===== config.mk =====
export PLATFORM = ihp-sg13g2
export DESIGN_NAME = mult_div_unit
export DESIGN_NICKNAME = d
export VERILOG_FILES = /design/src/rtl/mult_div_unit.sv
export SDC_FILE = /design/constraint.sdc
export NUM_CORES = 1
export LEC_CHECK = 0
export BUFFER_PORTS_ARGS = -buffer_cell sg13g2_buf_2
export CAP_MARGIN = 20
export CORE_MARGIN = 20
export CORE_UTILIZATION = 57
export CTS_BUF_LIST = sg13g2_buf_16
export CTS_CLUSTER_DIAMETER = 100
export CTS_CLUSTER_SIZE = 7
export DETAILED_ROUTE_END_ITERATION = 8
export HOLD_SLACK_MARGIN = 0.08
export PLACE_DENSITY_LB_ADDON = 0.3
export SYNTH_ARGS = -nofsm -noshare
export SYNTH_HDL_FRONTEND = slang
export SYNTH_SLANG_ARGS = --single-unit

===== constraint.sdc =====
create_clock -name clk -period 3.6 [get_ports clk]
set_input_delay 0.9 -clock clk [delete_from_list [all_inputs] [get_ports clk]]
set_output_delay 0.9 -clock clk [all_outputs]
set_load 0.05 [all_outputs]

===== src/rtl/mult_div_unit.sv =====
// rtl/mult_div_unit.sv - sequential signed multiply/divide engine (Booth multiply, restoring divide)
module mult_div_unit #(
    parameter int WIDTH = 32
) (
    input  logic             clk,
    input  logic             Reset_In,
    input  logic             Mult_Start,
    input  logic             Div_Start,
    input  logic [WIDTH-1:0] A,
    input  logic [WIDTH-1:0] B,
    output logic [WIDTH-1:0] High,
    output logic [WIDTH-1:0] Low,
    output logic             Busy,
    output logic             Done,
    output logic             Zero_Div
);
    localparam int CW = $clog2(WIDTH) + 1;

    typedef enum logic [1:0] {IDLE, MULT, DIV, FINISH} state_t;

    state_t state, state_next;

    // acc: Booth upper accumulator / division remainder (one guard bit so 2^31 fits)
    // q: multiplier / dividend shifting into quotient; m: multiplicand / divisor magnitude
    logic [WIDTH:0]   acc;
    logic [WIDTH-1:0] q;
    logic             qm1;
    logic [WIDTH:0]   m;
    logic [CW-1:0]    count;
    logic             is_div;
    logic             sign_q;
    logic             sign_r;

    logic [WIDTH:0]   booth_sum;
    logic [WIDTH:0]   div_shift;
    logic [WIDTH+1:0] div_diff;
    logic [WIDTH-1:0] a_abs;
    logic [WIDTH-1:0] b_abs;
    logic             last_iter;

    assign a_abs     = A[WIDTH-1] ? (-A) : A;
    assign b_abs     = B[WIDTH-1] ? (-B) : B;
    assign last_iter = (count == CW'(WIDTH - 1));
    assign div_shift = {acc[WIDTH-1:0], q[WIDTH-1]};
    assign div_diff  = {1'b0, div_shift} - {1'b0, m};

    // Booth recoding of the current multiplier bit pair: add, subtract or pass the multiplicand
    always_comb begin
        booth_sum = acc;
        case ({q[0], qm1})
            2'b01:   booth_sum = acc + m;
            2'b10:   booth_sum = acc - m;
            default: booth_sum = acc;
        endcase
    end

    // State register
    always_ff @(posedge clk) begin
        if (Reset_In) state <= IDLE;
        else          state <= state_next;
    end

    // Next-state logic: multiply wins over divide, divide by zero stays idle
    always_comb begin
        state_next = state;
        case (state)
            IDLE: begin
                if (Mult_Start)                     state_next = MULT;
                else if (Div_Start && (B != '0))    state_next = DIV;
            end
            MULT:    if (last_iter) state_next = FINISH;
            DIV:     if (last_iter) state_next = FINISH;
            FINISH:  state_next = IDLE;
            default: state_next = IDLE;
        endcase
    end

    // Datapath and registered outputs
    always_ff @(posedge clk) begin
        if (Reset_In) begin
            acc      <= '0;
            q        <= '0;
            qm1      <= 1'b0;
            m        <= '0;
            count    <= '0;
            is_div   <= 1'b0;
            sign_q   <= 1'b0;
            sign_r   <= 1'b0;
            High     <= '0;
            Low      <= '0;
            Busy     <= 1'b0;
            Done     <= 1'b0;
            Zero_Div <= 1'b0;
        end else begin
            Done     <= 1'b0;
            Zero_Div <= 1'b0;
            case (state)
                IDLE: begin
                    if (Mult_Start) begin
                        m      <= {A[WIDTH-1], A};
                        q      <= B;
                        qm1    <= 1'b0;
                        acc    <= '0;
                        count  <= '0;
                        is_div <= 1'b0;
                        Busy   <= 1'b1;
                    end else if (Div_Start) begin
                        if (B == '0) begin
                            Zero_Div <= 1'b1;
                        end else begin
                            m      <= {1'b0, b_abs};
                            q      <= a_abs;
                            acc    <= '0;
                            count  <= '0;
                            sign_q <= A[WIDTH-1] ^ B[WIDTH-1];
                            sign_r <= A[WIDTH-1];
                            is_div <= 1'b1;
                            Busy   <= 1'b1;
                        end
                    end
                end
                MULT: begin
                    acc   <= {booth_sum[WIDTH], booth_sum[WIDTH:1]};
                    q     <= {booth_sum[0], q[WIDTH-1:1]};
                    qm1   <= q[0];
                    count <= count + CW'(1);
                end
                DIV: begin
                    if (!div_diff[WIDTH+1]) begin
                        acc <= div_diff[WIDTH:0];
                        q   <= {q[WIDTH-2:0], 1'b1};
                    end else begin
                        acc <= div_shift;
                        q   <= {q[WIDTH-2:0], 1'b0};
                    end
                    count <= count + CW'(1);
                end
                FINISH: begin
                    if (is_div) begin
                        Low  <= sign_q ? (-q) : q;
                        High <= sign_r ? (-acc[WIDTH-1:0]) : acc[WIDTH-1:0];
                    end else begin
                        High <= acc[WIDTH-1:0];
                        Low  <= q;
                    end
                    Done <= 1'b1;
                    Busy <= 1'b0;
                end
                default: ;
            endcase
        end
    end
endmodule


===== ihp-sg13g2_excerpts/config.mk =====
# Some lines of ihp-sg13g2/config.mk
# A value set with ?= is a default, which the design's own settings replace.
export DONT_USE_CELLS += \
sg13g2_lgcp_1 \
sg13g2_sighold \
sg13g2_slgcp_1 \
sg13g2_dfrbp_2
export MIN_ROUTING_LAYER    ?= Metal2
export MAX_ROUTING_LAYER    ?= Metal5

===== ihp-sg13g2_excerpts/tech.lef =====
# Some lines of ihp-sg13g2/lef/sg13g2_tech.lef
LAYER Metal1
  TYPE ROUTING ;
  DIRECTION HORIZONTAL ;
  PITCH 0.42 ;
  WIDTH 0.16 ;
END Metal1
LAYER Metal2
  TYPE ROUTING ;
  DIRECTION VERTICAL ;
  PITCH 0.48 ;
  WIDTH 0.20 ;
END Metal2
LAYER Metal3
  TYPE ROUTING ;
  DIRECTION HORIZONTAL ;
  PITCH 0.42 ;
  WIDTH 0.20 ;
END Metal3
LAYER Metal4
  TYPE ROUTING ;
  DIRECTION VERTICAL ;
  PITCH 0.48 ;
  WIDTH 0.20 ;
END Metal4
LAYER Metal5
  TYPE ROUTING ;
  DIRECTION HORIZONTAL ;
  PITCH 0.42 ;
  WIDTH 0.20 ;
END Metal5
# Some lines of ihp-sg13g2/lef/sg13g2_stdcell.lef
SITE CoreSite
  CLASS CORE ;
  SIZE 0.48 BY 3.78 ;
END CoreSite

===== ihp-sg13g2_excerpts/setRC.tcl =====
# Some lines of ihp-sg13g2/setRC.tcl
# kohm/um and pF/um, for estimates until the routed wires are extracted.
set_layer_rc -layer Metal2 -resistance 2.53519E-03 -capacitance 1.69121E-04
set_layer_rc -layer Metal3 -resistance 1.54329E-03 -capacitance 1.82832E-04
set_layer_rc -layer Metal4 -resistance 6.31424E-04 -capacitance 1.66454E-04
set_layer_rc -layer Metal5 -resistance 6.84051E-04 -capacitance 8.57431E-05
set_wire_rc -signal -resistance 2.07259E-03 -capacitance 1.73072E-04
set_wire_rc -clock -resistance 2.48603E-03 -capacitance 1.44812E-04

===== ihp-sg13g2_excerpts/cells.lib =====
/* Excerpt of the cell library that the flow read, with its values unchanged. It holds, for a
   selection of cell families, the type with the most total area after synthesis (run 1). It also
   covers part of the worst setup path after synthesis (run 1). Delay tables are given for some arcs
   of that path. Of an arc's conditions, only those that set its delay on the path are kept.
   Everything else is left out. */
/* ihp-sg13g2/lib/sg13g2_stdcell_typ_1p20V_25C.lib */
library (sg13g2_stdcell_typ_1p20V_25C) {
  delay_model : table_lookup;
  capacitive_load_unit (1,pf);
  leakage_power_unit : "1pW";
  time_unit : "1ns";
  voltage_unit : "1V";
  nom_temperature : 25;
  nom_voltage : 1.2;
  operating_conditions (sg13g2_stdcell_typ_1p20V_25C) {
    process : 1;
    temperature : 25;
    voltage : 1.2;
  }
  lu_table_template (TIMING_DELAY_7x7ds1) {
    variable_1 : input_net_transition;
    variable_2 : total_output_net_capacitance;
  }
  cell (sg13g2_a21oi_1) {
    area : 9.072;
    cell_leakage_power : 114.477;
    pin (Y) {
      direction : "output";
      function : "!((A1*A2)+B1)";
    }
    pin (A1) {
      direction : "input";
      capacitance : 0.00301392;
    }
    pin (A2) {
      direction : "input";
      capacitance : 0.00304949;
    }
    pin (B1) {
      direction : "input";
      capacitance : 0.00287829;
    }
  }
  cell (sg13g2_dfrbpq_1) {
    area : 48.9888;
    cell_leakage_power : 510.516;
    pin (Q) {
      direction : "output";
      function : "IQ";
    }
    pin (CLK) {
      direction : "input";
      capacitance : 0.00276968;
    }
    pin (D) {
      direction : "input";
      capacitance : 0.00141962;
    }
    pin (RESET_B) {
      direction : "input";
      capacitance : 0.00508666;
    }
    ff (IQ,IQN) {
      clear : "RESET_B'";
      clocked_on : "CLK";
      next_state : "D";
    }
  }
  cell (sg13g2_nor2_1) {
    area : 7.2576;
    cell_leakage_power : 82.9235;
    pin (Y) {
      direction : "output";
      function : "!(A+B)";
    }
    pin (A) {
      direction : "input";
      capacitance : 0.00304068;
    }
    pin (B) {
      direction : "input";
      capacitance : 0.00291906;
    }
  }
  cell (sg13g2_nor2b_2) {
    area : 12.7008;
    pin (Y) {
      direction : "output";
      function : "!(A+!B_N)";
      timing () {
        related_pin : "B_N";
        timing_sense : positive_unate;
        timing_type : combinational;
        cell_rise (TIMING_DELAY_7x7ds1) {
          index_1 ("0.0186, 0.0966, 0.174, 0.3294, 0.6408, 1.263, 2.5074");
          index_2 ("0.001, 0.0468, 0.078, 0.1296, 0.216, 0.36, 0.6");
          values ( \
            "0.0785573, 0.213982, 0.30378, 0.452294, 0.700361, 1.11411, 1.80351", \
            "0.116584, 0.252127, 0.34221, 0.490906, 0.739416, 1.15316, 1.84362", \
            "0.14183, 0.278166, 0.368214, 0.51686, 0.765546, 1.17908, 1.86885", \
            "0.178896, 0.316831, 0.406917, 0.555457, 0.803968, 1.21797, 1.90772", \
            "0.230183, 0.372619, 0.462722, 0.611102, 0.859727, 1.27363, 1.96328", \
            "0.299348, 0.451771, 0.541562, 0.690273, 0.938432, 1.35275, 2.04218", \
            "0.39223, 0.563752, 0.653312, 0.801278, 1.05065, 1.46385, 2.15312" \
          );
        }
      }
    }
    pin (A) {
      direction : "input";
      capacitance : 0.00567165;
    }
    pin (B_N) {
      direction : "input";
      capacitance : 0.00268047;
    }
  }
  cell (sg13g2_o21ai_1) {
    area : 9.072;
    cell_leakage_power : 126.64;
    pin (Y) {
      direction : "output";
      function : "!((A1+A2)*B1)";
      timing () {
        related_pin : "B1";
        timing_sense : negative_unate;
        timing_type : combinational;
        when : "(!A1 * A2)";
        cell_rise (TIMING_DELAY_7x7ds1) {
          index_1 ("0.0186, 0.0966, 0.174, 0.3294, 0.6408, 1.263, 2.5074");
          index_2 ("0.001, 0.0234, 0.039, 0.0648, 0.108, 0.18, 0.3");
          values ( \
            "0.0262113, 0.103863, 0.156151, 0.242507, 0.386914, 0.627693, 1.0289", \
            "0.049992, 0.147256, 0.200681, 0.287231, 0.43188, 0.672791, 1.0747", \
            "0.0625123, 0.18345, 0.241251, 0.329751, 0.474512, 0.715363, 1.11694", \
            "0.0802571, 0.241576, 0.311932, 0.411152, 0.56194, 0.803997, 1.20556", \
            "0.103777, 0.328262, 0.421662, 0.547293, 0.722422, 0.979961, 1.38616", \
            "0.13537, 0.446501, 0.576663, 0.744918, 0.972709, 1.28196, 1.72688", \
            "0.176977, 0.604649, 0.788552, 1.02673, 1.33513, 1.7471, 2.29607" \
          );
        }
      }
    }
    pin (A1) {
      direction : "input";
      capacitance : 0.00337155;
    }
    pin (A2) {
      direction : "input";
      capacitance : 0.0033406;
    }
    pin (B1) {
      direction : "input";
      capacitance : 0.00320963;
    }
  }
  cell (sg13g2_or3_1) {
    area : 12.7008;
    pin (X) {
      direction : "output";
      function : "(A+B+C)";
      timing () {
        related_pin : "B";
        timing_sense : positive_unate;
        timing_type : combinational;
        cell_fall (TIMING_DELAY_7x7ds1) {
          index_1 ("0.0186, 0.0966, 0.174, 0.3294, 0.6408, 1.263, 2.5074");
          index_2 ("0.001, 0.0234, 0.039, 0.0648, 0.108, 0.18, 0.3");
          values ( \
            "0.128107, 0.203094, 0.240933, 0.300179, 0.396809, 0.556906, 0.823261", \
            "0.156272, 0.231527, 0.269774, 0.328907, 0.425563, 0.585704, 0.852069", \
            "0.177169, 0.254006, 0.292505, 0.351961, 0.448708, 0.608977, 0.87564", \
            "0.209146, 0.28931, 0.328312, 0.388304, 0.485781, 0.645965, 0.91237", \
            "0.253286, 0.340232, 0.380473, 0.440705, 0.538595, 0.699444, 0.966367", \
            "0.31122, 0.411361, 0.453286, 0.516435, 0.613602, 0.774322, 1.04102", \
            "0.38955, 0.50993, 0.557556, 0.623937, 0.725409, 0.886033, 1.15326" \
          );
        }
      }
    }
    pin (A) {
      direction : "input";
      capacitance : 0.00259423;
    }
    pin (B) {
      direction : "input";
      capacitance : 0.00252763;
    }
    pin (C) {
      direction : "input";
      capacitance : 0.00240308;
    }
  }
  cell (sg13g2_xnor2_1) {
    area : 14.5152;
    cell_leakage_power : 194.767;
    pin (Y) {
      direction : "output";
      function : "!(A^B)";
    }
    pin (A) {
      direction : "input";
      capacitance : 0.00562179;
    }
    pin (B) {
      direction : "input";
      capacitance : 0.00508831;
    }
  }
}

# Yosys cells after proc, flatten, opt, wreduce, memory -nomap -nowiden
# Index checks and enable logic that the tools add are counted.
[totals] reg_bits=177
[classes] bitwise_logic=5 eq_ne=12 reduce_logical=18 n_mux=37 n_addsub=8
[op_table] operator="32-bit 2-to-1 mux" n=9
[op_table] operator="33-bit 2-to-1 mux" n=7
[op_table] operator="32-bit negation" n=4
[op_table] operator="33-bit one-hot mux with 3 select lines" n=1
[op_table] operator="32-bit one-hot mux with 3 select lines" n=1
[op_table] operator="33-bit one-hot mux with 2 select lines" n=1
[op_table] operator="33-bit by 33-bit subtractor with 34-bit output" n=1
[op_table] operator="33-bit adder" n=1
[op_table] operator="33-bit subtractor" n=1
[op_table] operator="32-bit zero test" n=1
[op_table] operator="32-bit nonzero test" n=1
[op_table] operator="6-bit 2-to-1 mux" n=3
[op_table] operator="6-bit one-hot mux with 2 select lines" n=1
[op_table] operator="3-bit AND reduction" n=4
[op_table] operator="3-bit != test (second input constant)" n=3
[op_table] operator="1-bit 2-to-1 mux" n=8
[op_table] operator="2-bit nonzero test" n=4
[op_table] operator="6-bit by 1-bit adder with 6-bit output (second input constant)" n=1
[op_table] operator="2-bit equality test (second input constant)" n=3
[op_table] operator="6-bit by 5-bit equality test with 1-bit output (second input constant)" n=1
[op_table] operator="2-bit 2-to-1 mux" n=3
[op_table] operator="2-bit one-hot mux with 3 select lines" n=1
[op_table] operator="2-bit by 1-bit equality test with 1-bit output (second input constant)" n=2
[op_table] operator="2-bit != test (second input constant)" n=2
[op_table] operator="other kinds (11)" n=16

# Logic depth before layout (Yosys ltp)
# Gate-level depths: netlist (run 1).
[logic_depth] ltp_word=6 mapped_depth=26

# Worst setup path before layout (run 1)
# OpenSTA, ideal clock, no wires.
[synth_path] kind="input to register" start="input port B[2]" end="register q[30]" stages=25 setup_slack_ns=0.072 arrival_ns=3.401 required_time_ns=3.472 path_buffers=6 path_cell_list="buf_4 > nor4_2 > and4_1 > nor2b_2 > nand4_1 > nor3_2 > nand2b_2 > or3_1 > buf_4 > nor4_2 > nor2b_1 > nand2b_1 > nor3_2 > nand2b_2 > nor3_2 > nand2_2 > nand2_1 > nand3b_1 > buf_4 > nand2_1 > buf_4 > buf_8 > buf_4 > nand3b_1 > o21ai_1"
[synth_via] elab_chain_len=3
[synth_rtl] element="from (decl)" line_no="10" rtl="input logic [WIDTH-1:0] B,"
[synth_rtl] element="32-bit zero test" line_no="108" rtl="if (B == '0) begin"
[synth_rtl] element="3-bit != test (no source line)"
[synth_rtl] element="3-bit AND reduction (no source line)"
[synth_rtl] element="to (signal assigned)" line_no="112" rtl="q <= a_abs;"
[synth_rtl] element="to (signal assigned)" line_no="124" rtl="q <= {booth_sum[0], q[WIDTH-1:1]};"
[synth_rtl] element="to (signal assigned)" line_no="131" rtl="q <= {q[WIDTH-2:0], 1'b1};"
[synth_rtl] element="to (decl)" line_no="26" rtl="logic [WIDTH-1:0] q;"
# No other way between the ends.
# A chain may end at the register's enable or synchronous reset.

# Worst setup path after layout (run 1)
[layout_path] start="register m[11]" end="register acc[30]"
[layout_via] elab_chain_len=3 word_cells_on_any_way=6
[layout_rtl] element="from (decl)" line_no="28" rtl="logic [WIDTH:0] m;"
[layout_rtl] element="from (signal assigned)" line_no="100" rtl="m <= {A[WIDTH-1], A};"
[layout_rtl] element="from (signal assigned)" line_no="111" rtl="m <= {1'b0, b_abs};"
[layout_rtl] element="33-bit subtractor, or another cell as far along" line_no="52" rtl="2'b10: booth_sum = acc - m;"
[layout_rtl] element="33-bit one-hot mux with 2 select lines / 33-bit 2-to-1 mux (equally long branches)" line_no="50, 129"
[layout_rtl] element="33-bit one-hot mux with 3 select lines (*)" line_no="97" rtl="case (state)"
[layout_rtl] element="to (signal assigned)" line_no="123" rtl="acc <= {booth_sum[WIDTH], booth_sum[WIDTH:1]};"
[layout_rtl] element="to (signal assigned)" line_no="130" rtl="acc <= div_diff[WIDTH:0];"
[layout_rtl] element="to (signal assigned)" line_no="133" rtl="acc <= div_shift;"
[layout_rtl] element="to (decl)" line_no="25" rtl="logic [WIDTH:0] acc;"
# Every way passes the cells marked *; elsewhere a longest branch is shown, timed or not.

# Use of the excerpt's cells after synthesis (run 1)
[synth_cells_by_type] cell="dfrbpq_1" n=177 area_um2=8671.0
[synth_cells_by_type] cell="nor2_1" n=459 area_um2=3331.2
[synth_cells_by_type] cell="xnor2_1" n=186 area_um2=2699.8
[synth_cells_by_type] cell="a21oi_1" n=229 area_um2=2077.5
[synth_cells_by_type] cell="o21ai_1" n=175 area_um2=1587.6
[synth_cells_by_type] cell="or3_1" n=10 area_um2=127.0
[synth_cells_by_type] cell="nor2b_2" n=1 area_um2=12.7
[synth_cells_by_type] cell="other types (34)" n=1214 area_um2=11748.8
[synth_cells_by_type] cell="all cells" n=2451 area_um2=30255.7

# Cell delays on the worst setup path before layout (run 1)
# OpenSTA, ideal clock, no wires.
[synth_launch] kind="input to register" input_arrival_ns=0.9000
[synth_path_arcs] cell="buf_4" pins="A->X" edge_in_out="fall->fall" input_slew_ns=0.0000 load_pF=0.0175 arc_delay_ns=0.0649 t_out_ns=0.9649
[synth_path_arcs] cell="nor4_2" pins="B->Y" edge_in_out="fall->rise" input_slew_ns=0.0278 load_pF=0.0081 arc_delay_ns=0.1521 t_out_ns=1.1170
[synth_path_arcs] cell="and4_1" pins="C->X" edge_in_out="rise->rise" input_slew_ns=0.1308 load_pF=0.0057 arc_delay_ns=0.1912 t_out_ns=1.3082
[synth_path_arcs] cell="nor2b_2" pins="B_N->Y" edge_in_out="rise->rise" input_slew_ns=0.0501 load_pF=0.0087 arc_delay_ns=0.1168 t_out_ns=1.4250
[synth_path_arcs] cell="nand4_1" pins="C->Y" edge_in_out="rise->fall" input_slew_ns=0.0550 load_pF=0.0111 arc_delay_ns=0.1724 t_out_ns=1.5974
[synth_path_arcs] cell="nor3_2" pins="C->Y" edge_in_out="fall->rise" input_slew_ns=0.1594 load_pF=0.0087 arc_delay_ns=0.1192 t_out_ns=1.7165
[synth_path_arcs] cell="nand2b_2" pins="B->Y" edge_in_out="rise->fall" input_slew_ns=0.1102 load_pF=0.0118 arc_delay_ns=0.0803 t_out_ns=1.7968
[synth_path_arcs] cell="or3_1" pins="B->X" edge_in_out="fall->fall" input_slew_ns=0.0623 load_pF=0.0036 arc_delay_ns=0.1524 t_out_ns=1.9492
[synth_path_arcs] cell="buf_4" pins="A->X" edge_in_out="fall->fall" input_slew_ns=0.0360 load_pF=0.0142 arc_delay_ns=0.0800 t_out_ns=2.0292
[synth_path_arcs] cell="nor4_2" pins="D->Y" edge_in_out="fall->rise" input_slew_ns=0.0266 load_pF=0.0083 arc_delay_ns=0.1092 t_out_ns=2.1384
[synth_path_arcs] cell="nor2b_1" pins="B_N->Y" edge_in_out="rise->rise" input_slew_ns=0.1349 load_pF=0.0061 arc_delay_ns=0.1463 t_out_ns=2.2847
[synth_path_arcs] cell="nand2b_1" pins="B->Y" edge_in_out="rise->fall" input_slew_ns=0.0702 load_pF=0.0114 arc_delay_ns=0.1010 t_out_ns=2.3857
[synth_path_arcs] cell="nor3_2" pins="C->Y" edge_in_out="fall->rise" input_slew_ns=0.0824 load_pF=0.0087 arc_delay_ns=0.1010 t_out_ns=2.4867
[synth_path_arcs] cell="nand2b_2" pins="B->Y" edge_in_out="rise->fall" input_slew_ns=0.0992 load_pF=0.0114 arc_delay_ns=0.0768 t_out_ns=2.5635
[synth_path_arcs] cell="nor3_2" pins="C->Y" edge_in_out="fall->rise" input_slew_ns=0.0596 load_pF=0.0089 arc_delay_ns=0.0947 t_out_ns=2.6582
[synth_path_arcs] cell="nand2_2" pins="B->Y" edge_in_out="rise->fall" input_slew_ns=0.0969 load_pF=0.0083 arc_delay_ns=0.0754 t_out_ns=2.7336
[synth_path_arcs] cell="nand2_1" pins="B->Y" edge_in_out="fall->rise" input_slew_ns=0.0529 load_pF=0.0061 arc_delay_ns=0.0540 t_out_ns=2.7876
[synth_path_arcs] cell="nand3b_1" pins="C->Y" edge_in_out="rise->fall" input_slew_ns=0.0444 load_pF=0.0036 arc_delay_ns=0.0842 t_out_ns=2.8718
[synth_path_arcs] cell="buf_4" pins="A->X" edge_in_out="fall->fall" input_slew_ns=0.0734 load_pF=0.0131 arc_delay_ns=0.0972 t_out_ns=2.9689
[synth_path_arcs] cell="nand2_1" pins="B->Y" edge_in_out="fall->rise" input_slew_ns=0.0270 load_pF=0.0039 arc_delay_ns=0.0376 t_out_ns=3.0066
[synth_path_arcs] cell="buf_4" pins="A->X" edge_in_out="rise->rise" input_slew_ns=0.0306 load_pF=0.0230 arc_delay_ns=0.0953 t_out_ns=3.1018
[synth_path_arcs] cell="buf_8" pins="A->X" edge_in_out="rise->rise" input_slew_ns=0.0404 load_pF=0.0323 arc_delay_ns=0.0787 t_out_ns=3.1806
[synth_path_arcs] cell="buf_4" pins="A->X" edge_in_out="rise->rise" input_slew_ns=0.0304 load_pF=0.0311 arc_delay_ns=0.1018 t_out_ns=3.2824
[synth_path_arcs] cell="nand3b_1" pins="B->Y" edge_in_out="rise->fall" input_slew_ns=0.0480 load_pF=0.0031 arc_delay_ns=0.0788 t_out_ns=3.3611
[synth_path_arcs] cell="o21ai_1" pins="B1->Y" edge_in_out="fall->rise" input_slew_ns=0.0574 load_pF=0.0014 arc_delay_ns=0.0396 t_out_ns=3.4008
[synth_capture] arrival_ns=3.4008 required_time_ns=3.4724 setup_slack_ns=0.0716

==> results.tsv, run 1 <==
metric	value	unit
worstSkewPairLatency	0.29	ns
cts_tree	built	
hold_viol	0	
antenna_cells	0	
via_per_inst	6.33	
yosys.cell_types.count	41	
grt_pass1_wl	112	mm
fp.dieH	270	µm
ant_nets	0	
crit_buf_inv	2	
critPathMaxStageDelay	0.30	ns
cts_root_buf	buf_16	
ys_ff_latch	177	
die-area	73100	µm²
grt_pass1_vias	16700	
outcome	finished with violations	
syn_inst	2451	
grt_max_degree	17	
endpoint_kind	flop	
dp_hpwl	56.6	mm
cts.sinks	177	
drv_fanout	1	
nWellTaps	0	
finalSetupViolCount	0	
start_kind	flop	
min_period_over_period	0.967	
synth_flop_cell	dfrbpq_1	
core.rowCount	60	
cp_top_family	simple AND/OR/NAND/NOR gates	
coreArea	52100	µm²
crit_required	3.76	ns
port_buffers	134	
cap_violations	0	
peakVddDrop	0.00797	V
violations	fanout limit	
hp-class	reg -> reg	
h-tree-depth	5	
gr-total-overflow	0	
syn_area	30300	µm²
ios	135	
final_nets	2848	
slew_violations	0	
clock.fmax	0.287	GHz
avgSynthCellArea	12.3	µm²
cp_cell_sequence	or3_1 > or4_1 > nor4_2 > nand2_2 > o21ai_1 > xnor2_1 > xnor2_1 > or4_1 > nand2_1 > a21oi_2 > or4_2 > a21oi_2 > nor4_2 > buf_2 > nor3_2 > o21ai_1 > buf_1 > a21o_1 > a21oi_1 > mux2_1 > a21oi_1	
routabilityCongestion	0.577	
fp.dieW	270	µm
worst_pin_slew	0.611	ns
cts_hold_buf	0	
avgRoutedWirePerCell	26.0	µm
start_util	0.580	
area_growth_syn_to_layout	14.4	%
skew	0.0112	ns
power_density	233	nW/µm²
path_class	reg -> reg	
remaining_drc_errors	0	
layout_min_cycle_time	3.48	ns
vias	17700	
p_leak	1280	nW
cts_buffer_depth	3	
track_usage	0.128	
path_clk_slew	0.02	ns
slew_headroom	0.756	
cts_buffers	49	
drtPass1Iterations	5	
drtIter0Drc	1373	
antenna_found_initial	1	
crit_slowest_cell	or4_2	
total_power	8.07	mW
critical_path_arrival	3.64	ns
drt_wl_total	72.8	mm
ys_seq_area_frac	0.287	
drive_gt1_frac	0.103	
crit_path_max_fanout	6	
synth_warnings	1	
utilization	0.664	
metal layers:
layer	GRT usage	wire (µm)	vias up
Metal1	-	-	8703
Metal2	0.322	36100	8123
Metal3	0.198	31300	847
Metal4	0.00740	5360	13
Metal5	0	58	-
state kept, by name, indices dropped and copies added, names as in the netlist, 2 cells and up:
register,cells
count,6
acc,33
High,32
state,2
m,33
Low,32
q,32
final cells by class:
type                       count  area (µm²)
fill                        2739       17500
sequential                   177        8670
multi-input combinational   1891       18500
clock inverter                15        81.6
tie                          177        1280
inverter                      78         428
timing repair buffer         406        3390
clock buffer                  49        2220
where the power goes:
| group | internal, mW | switching, mW | total, mW |
|---|---|---|---|
| clock | 1.98 | 0.810 | 2.80 |
| combinational | 0.882 | 1.40 | 2.28 |
| sequential | 2.86 | 0.133 | 2.99 |
| total | 5.72 | 2.34 | 8.07 |
metrics by stage:
step	setup WS (ns)	hold slack, ns	instance area [µm²]	std cells	setup TNS (ns)
final	0.120	0.298	34600	2793	0
after global routing	-0.0572	0.317	34600	2793	-0.166
after CTS	0.105	0.302	34300	2765	0
after detailed placement	-0.0560	0.295	32000	2701	-0.632
after global placement	0.0318	0.286	32000	2701	0
after floorplan	0.0716	0.289	31500	2627	0
synthesized netlist by cell type (9+ instances only):
cell type / n / area [µm²]
nor2_1: 459 / 3330
a21oi_1: 229 / 2080
nand2_1: 217 / 1570
buf_1: 215 / 1560
xnor2_1: 186 / 2700
dfrbpq_1: 177 / 8670
o21ai_1: 175 / 1590
nor3_1: 99 / 898
a22oi_1: 80 / 868
inv_1: 76 / 414
xor2_1: 75 / 1090
nand3_1: 66 / 599
nand2b_1: 49 / 445
buf_2: 48 / 435
buf_4: 30 / 435
and2_1: 27 / 245
nor2b_1: 24 / 218
a221oi_1: 22 / 319
or2_1: 22 / 200
a21o_1: 20 / 254
nor3_2: 19 / 310
nor4_1: 17 / 185
nand3b_1: 16 / 203
nor4_2: 16 / 348
a21oi_2: 12 / 174
nand4_1: 11 / 120
buf_8: 10 / 236
or3_1: 10 / 127
mux2_1: 9 / 163
cells in the final DEF, fill, tap and decap left out, types with 2 or more instances in the layout:
| cell | instances |
|---|---|
| or2_1 | 21 |
| xnor2_1 | 186 |
| o21ai_1 | 175 |
| and3_1 | 6 |
| and4_1 | 2 |
| nand2_2 | 4 |
| buf_1 | 243 |
| nand2b_2 | 5 |
| nand3_1 | 66 |
| nor2_2 | 6 |
| buf_8 | 9 |
| and2_1 | 27 |
| a21oi_2 | 12 |
| dfrbpq_1 | 177 |
| a21o_1 | 19 |
| nand3b_1 | 16 |
| nor3_1 | 98 |
| or3_1 | 10 |
| nor3_2 | 20 |
| nor4_1 | 11 |
| buf_2 | 151 |
| nor2b_1 | 23 |
| nand2b_1 | 48 |
| inv_1 | 91 |
| a21oi_1 | 229 |
| nand2_1 | 217 |
| a22oi_1 | 80 |
| mux2_1 | 9 |
| inv_2 | 2 |
| nor2_1 | 459 |
| or4_1 | 6 |
| nor4_2 | 22 |
| a221oi_1 | 22 |
| tiehi | 177 |
| nand4_1 | 11 |
| buf_4 | 3 |
| buf_16 | 49 |
| nor2b_2 | 2 |
| xor2_1 | 75 |
tightest hold or removal path: stages (launching register included):
cell and delay [ns]:
dfrbpq_1 0.17, nand2_1 0.03, a21oi_1 0.05
path summary, 6_finish.rpt:
path | start | slack [ns] | end | cells after the start
setup reg to reg | m[11]$_SDFFE_PP0P_ | 0.12 | acc[30]$_SDFFE_PP0P_ | 21
hold reg to reg | High[0]$_SDFFE_PP0P_ | 0.30 | High[0]$_SDFFE_PP0P_ | 2
setup / recovery | m[11]$_SDFFE_PP0P_ | 0.12 | acc[30]$_SDFFE_PP0P_ | 21
hold / removal | High[0]$_SDFFE_PP0P_ | 0.30 | High[0]$_SDFFE_PP0P_ | 2
repair_timing:
action,CTS,global route
setup endpoints to repair,0,38
setup buffers,0,28
resized for setup,0,15
cells by family (layout without fill, tap and decap cells):
group,after synthesis,in the layout,synth area share
muxes,9,9,0.00540
AOI/OAI and AO/OA,538,538,0.175
DFF,177,177,0.287
and+or+nand+nor,1083,1083,0.304
buffers and inverters,382,548,0.104
other,1,177,0.000240
xor gates and xnor gates,261,261,0.125
No activity file was read; power rests on OpenSTA's default activity.
==> run 2, diff against run 1 <==
--- a/config.mk
+++ b/config.mk
@@ -5,10 +5,11 @@
 export SDC_FILE = /design/constraint.sdc
 export NUM_CORES = 1
 export LEC_CHECK = 0
+export ABC_AREA = 1
 export BUFFER_PORTS_ARGS = -buffer_cell sg13g2_buf_2
 export CAP_MARGIN = 20
 export CORE_MARGIN = 20
-export CORE_UTILIZATION = 57
+export CORE_UTILIZATION = 56
 export CTS_BUF_LIST = sg13g2_buf_16
 export CTS_CLUSTER_DIAMETER = 100
 export CTS_CLUSTER_SIZE = 7
==> results.tsv, run 2 <==
metric	value	unit
h-tree-depth	5	
syn_area	28500	µm²
endpoint_kind	flop	
area_growth_syn_to_layout	32.2	%
wl_metal4	16.0	mm
sequentialPowerShare	0.267	
multi_input_area	15900	µm²
start_util	0.577	
via_per_inst	6.53	
hold_slack	0.308	ns
coreArea	49400	µm²
drt-metal2-wl	39.0	mm
critPathMaxStageDelay	0.18	ns
skew	0.0191	ns
reg2reg_slack	-0.64	ns
critical_path_arrival	4.57	ns
final_common_cell	buf_1	
path_class	in -> reg	
r2r-start	m[1]$_SDFFE_PP0P_	
hold_depth	2	
wl_metal3	33.7	mm
hp-class	reg -> reg	
worstSkewPairLatency	0.30	ns
finalSetupViolCount	113	
antenna_cells	0	
vias	19900	
cts_root_buf	buf_16	
drt_wl_total	89.2	mm
reg2reg_to	acc[8]$_SDFFE_PP0P_	
grt_pass1_vias	17800	
avgSynthCellArea	13.0	µm²
layout_min_cycle_time	4.41	ns
power_density	383	nW/µm²
grt_pass1_wl	123	mm
synth_top_area_frac	0.305	
antenna_found_initial	0	
track_usage	0.148	
cts_tree	built	
netlist_top_cells_area	dfrbpq_1 (30%), a21oi_1 (9.0%), xnor2_1 (7.7%)	
cts_buffer_depth	3	
slew_violations	0	
min_period_over_period	1.23	
tns	-78.65	ns
worst_pin_slew	0.550	ns
slew_headroom	0.781	
dp_hpwl	54.7	mm
cap_violations	0	
outcome	finished with violations	
seq_area	8670	µm²
dp.cells	2710	
fillers	1909	
power.switching	5.72	mW
cts_buffers	49	
synth_top_cells_by_count	nand2_1 (286), a21oi_1 (282), o21ai_1 (210)	
cts.sinks	177	
core.rowCount	58	
peakVddDrop	0.0117	V
final_nets	3110	
pwr-share-clk	0.198	
ios	135	
remaining_drc_errors	0	
violations	fanout limit, setup timing	
start_kind	primary input	
fp.dieH	265	µm
path_clk_slew	0.02	ns
total_power	14.4	mW
crit_path_max_fanout	8	
crit_slowest_cell	or2_2	
drtIter0Drc	1982	
hold_viol	0	
r2r_cells	41	
gr-total-overflow	0	
nWellTaps	0	
comb_power_share	0.535	
clock.fmax	0.227	GHz
synth_warnings	1	
ant_nets	0	
most-common-layout-cells	buf_1 (616), nand2_1 (254), a21oi_1 (218), o21ai_1 (210), tiehi (177)	
ys_seq_area_frac	0.305	
drive_gt1_frac	0.181	
fin_cells	3055	
yosys.cell_types.count	39	
avgRoutedWirePerCell	29.2	µm
routabilityCongestion	0.534	
syn_inst	2198	
rsz0062_at_grt	true	
cp_common_cell	nor2_2	
utilization	0.763	
synth_flop_cell	dfrbpq_1	
post-synth-top-area-cell	dfrbpq_1	
grt_max_degree	17	
min_from	Low[29]$_SDFFE_PP0P_	
die-area	70500	µm²
top_regs	acc: 33 flops, m: 33 flops	
p_leak	1080	nW
synth.most_common_cell	nand2_1	
p_int	8.70	mW
fp.dieW	265	µm
ys_ff_latch	177	
drtPass1Iterations	5	
port_buffers	134	
drv_fanout	1	
crit_required	3.76	ns
worst_slack	-0.815	ns
switching_share	0.397	
holdPathEnd	Low[29]$_SDFFE_PP0P_	
run 2: metrics by stage:
step / worst slack, ns / area [µm²]
final: -0.815 / 37700
after global routing: -1.03 / 37700
after CTS: -0.210 / 36400
after detailed placement: -0.634 / 31500
after global placement: -0.477 / 31500
after floorplan: -0.259 / 30200
run 2: routing by layer:
metal,vias up,global-route usage,part of all wire
Metal3,2008,0.206,0.38
Metal2,8974,0.377,0.44
Metal4,76,0.0307,0.18
Metal1,8880,-,-
Metal5,-,0,0.0060
run 2: layout make-up:
type / count / area share
multi-input combinational: 1586 / 0.423
timing repair buffer: 825 / 0.212
sequential: 177 / 0.230
clock buffer: 49 / 0.0590
tie: 177 / 0.0341
inverter: 226 / 0.0394
clock inverter: 15 / 0.00217
run 2: worst max-delay path by stage:
stage          from  depth (start not counted)               endpoint  slack [ns]
6_report       B[0]                         40    sign_r$_SDFFE_PP0P_       -0.81
4_1_cts        B[2]                         40    sign_q$_SDFFE_PP0P_       -0.21
5_1_grt        B[0]                         40    sign_r$_SDFFE_PP0P_       -1.03
2_1_floorplan  B[0]                         39  count[1]$_SDFFE_PP0P_       -0.26
3_5_place_dp   B[0]                         37   acc[10]$_SDFFE_PP0P_       -0.63
3_3_place_gp   B[0]                         38     m[30]$_SDFFE_PP0P_       -0.48
run 2: cells by family (layout without fill, tap and decap cells):
kind of cell              Yosys count  in the layout  synth area share
and+or+nand+nor                   762            762             0.225
AOI/OAI and AO/OA                 648            648             0.225
buffers and inverters             434           1115             0.155
DFF                               177            177             0.305
xor gates and xnor gates          176            176            0.0897
other                               1            177          0.000255
run 2: repair_timing:
item                                    4_1_cts  5_1_grt
resized for setup                            83      134
endpoints found under the setup margin      110      122
pin swaps                                    41       73
hold buffers                                  0        0
setup buffers                               271       48
run 2: power by group through the flow:
| stage | Clock [mW] | Combinational [mW] | Sequential, mW |
|---|---|---|---|
| 6_report | 2.85 | 7.72 | 3.85 |
| 3_3_place_gp | 0 | 5.61 | 3.80 |
| 4_1_cts | 2.80 | 6.57 | 3.80 |
| 3_5_place_dp | 0 | 5.79 | 3.82 |
| 2_1_floorplan | 0 | 4.61 | 3.73 |
| 5_1_grt | 2.93 | 8.26 | 3.89 |
run 2: critical path, delay by kind of cell:
kind | cells | cell delay, ns
AOI/OAI and AO/OA | 3 | 0.36
buffers and inverters | 12 | 0.64
and+or+nand+nor | 25 | 2.65
==> run 3, diff against run 2 <==
--- a/config.mk
+++ b/config.mk
@@ -16,6 +16,7 @@
 export DETAILED_ROUTE_END_ITERATION = 8
 export HOLD_SLACK_MARGIN = 0.08
 export PLACE_DENSITY_LB_ADDON = 0.3
+export SETUP_SLACK_MARGIN = 0.2
 export SYNTH_ARGS = -nofsm -noshare
 export SYNTH_HDL_FRONTEND = slang
 export SYNTH_SLANG_ARGS = --single-unit
==> results.tsv, run 3 (same netlist as run 2, synthesis figures left out) <==
metric	value	unit
sequentialPowerShare	0.262	
power.switching	5.92	mW
slew_headroom	0.768	
path_clk_slew	0.02	ns
p_int	8.85	mW
via_per_inst	6.82	
ios	135	
peakVddDrop	0.0188	V
routabilityCongestion	0.534	
die-area	70500	µm²
antenna_found_initial	0	
h-tree-depth	5	
grt_pass1_vias	17800	
dp.cells	2710	
drtPass1Iterations	7	
worstSkewPairLatency	0.30	ns
crit_slowest_cell	or2_2	
fp.dieH	265	µm
min_period_over_period	1.28	
track_usage	0.150	
cts_tree	built	
hold_viol	0	
antenna_cells	0	
critical_path_arrival	4.80	ns
critPathMaxStageDelay	0.19	ns
core.rowCount	58	
vias	21200	
tns	-97.06	ns
cp_top_family	simple AND/OR/NAND/NOR gates	
hp-class	reg -> reg	
avgRoutedWirePerCell	31.5	µm
top_regs	acc: 33 flops, m: 33 flops	
cts_root_buf	buf_16	
fin_cells	3112	
p_leak	1060	nW
violations	fanout limit, setup timing	
slew_violations	0	
start_util	0.577	
dp_hpwl	54.7	mm
worst_pin_slew	0.582	ns
fp.dieW	265	µm
crit_buf_inv	22	
grt_max_degree	17	
comb_power_share	0.545	
clock.fmax	0.216	GHz
outcome	finished with violations	
finalSetupViolCount	111	
skew	0.0233	ns
coreArea	49400	µm²
power_density	384	nW/µm²
nWellTaps	0	
crit_path_max_fanout	2	
switching_share	0.401	
final_nets	3167	
ant_nets	0	
port_buffers	134	
drt_wl_total	98.1	mm
layout_min_cycle_time	4.62	ns
rsz0062_at_grt	true	
pwr-share-clk	0.193	
most-common-layout-cells	buf_1 (609), nand2_1 (259), a21oi_1 (218), o21ai_1 (210), buf_2 (195)	
cap_violations	0	
final_common_cell	buf_1	
fillers	1834	
drive_gt1_frac	0.198	
worst_slack	-1.02	ns
cts_buffers	49	
path_class	in -> reg	
drtIter0Drc	2551	
endpoint_kind	flop	
cts.sinks	177	
area_growth_syn_to_layout	34.9	%
drv_fanout	1	
cts_hold_buf	0	
remaining_drc_errors	0	
start_kind	primary input	
gr-total-overflow	0	
cp_common_cell	buf_1	
crit_required	3.78	ns
cts_buffer_depth	3	
grt_pass1_wl	124	mm
==> run 3: changes by cell type in the layout (fill, tap and decap cells not counted), sizes merged <==
cell | previous run | this run
buf | 874 | 931
==> run 3: power by group through the flow <==
stage	logic, mW	registers (mW)	clock network, mW
6_report	8.04	3.87	2.86
5_1_grt	8.56	3.90	2.93
4_1_cts	6.61	3.81	2.80
3_5_place_dp	5.79	3.82	0
3_3_place_gp	5.61	3.80	0
2_1_floorplan	4.61	3.73	0
==> run 3: repair_timing <==
action | in CTS | in global routing
resized for setup | 94 | 192
setup buffers | 272 | 66
setup endpoints to repair | 117 | 121
pin swaps | 40 | 77
endpoints found under the hold margin | 0 | 0
==> run 3: per-layer routing <==
metal / up-vias / GRT usage / wire [µm]
Metal1: 9011 / - / -
Metal2: 9625 / 0.378 / 41500
Metal3: 2468 / 0.208 / 35500
Metal4: 113 / 0.0342 / 20400
Metal5: - / 0 / 708
==> run 3: cell type report <==
type,instances,area (µm²),area share
multi-input combinational,1586,15900,0.415
timing repair buffer,882,8710,0.227
sequential,177,8680,0.226
clock buffer,49,2220,0.0579
inverter,226,1510,0.0392
tie,177,1280,0.0334
clock inverter,15,81.6,0.00213
==> run 3: metrics by stage <==
| stage | util | worst slack (ns) | hold WS [ns] | total power [mW] | area, µm² |
|---|---|---|---|---|---|
| 2_1_floorplan | - | -0.259 | 0.266 | 8.34 | 30200 |
| 3_3_place_gp | 0.637 | -0.477 | 0.277 | 9.41 | 31500 |
| 3_5_place_dp | 0.637 | -0.634 | 0.281 | 9.61 | 31500 |
| 4_1_cts | 0.740 | -0.207 | 0.288 | 13.2 | 36500 |
| 5_1_grt | 0.778 | -1.20 | 0.316 | 15.4 | 38400 |
| 6_report | 0.778 | -1.02 | 0.307 | 14.8 | 38400 |
==> run 3: worst paths after layout <==
| path | startpoint | to | cells past startpoint | slack, ns |
|---|---|---|---|---|
| setup / recovery | B[0] | m[27]$_SDFFE_PP0P_ | 45 | -1.02 |
| hold / removal | sign_q$_SDFFE_PP0P_ | sign_q$_SDFFE_PP0P_ | 2 | 0.31 |
| hold reg to reg | sign_q$_SDFFE_PP0P_ | sign_q$_SDFFE_PP0P_ | 2 | 0.31 |
| setup reg to reg | m[1]$_SDFFE_PP0P_ | acc[20]$_SDFFE_PP0P_ | 46 | -0.83 |
==> run 3: tightest hold or removal path: cells and delay by family (launching register included) <==
| family | cells | cell delay, ns |
|---|---|---|
| buffers and inverters | 1 | 0.04 |
| flip-flops | 1 | 0.18 |
| AO/OA/AOI/OAI | 1 | 0.05 |
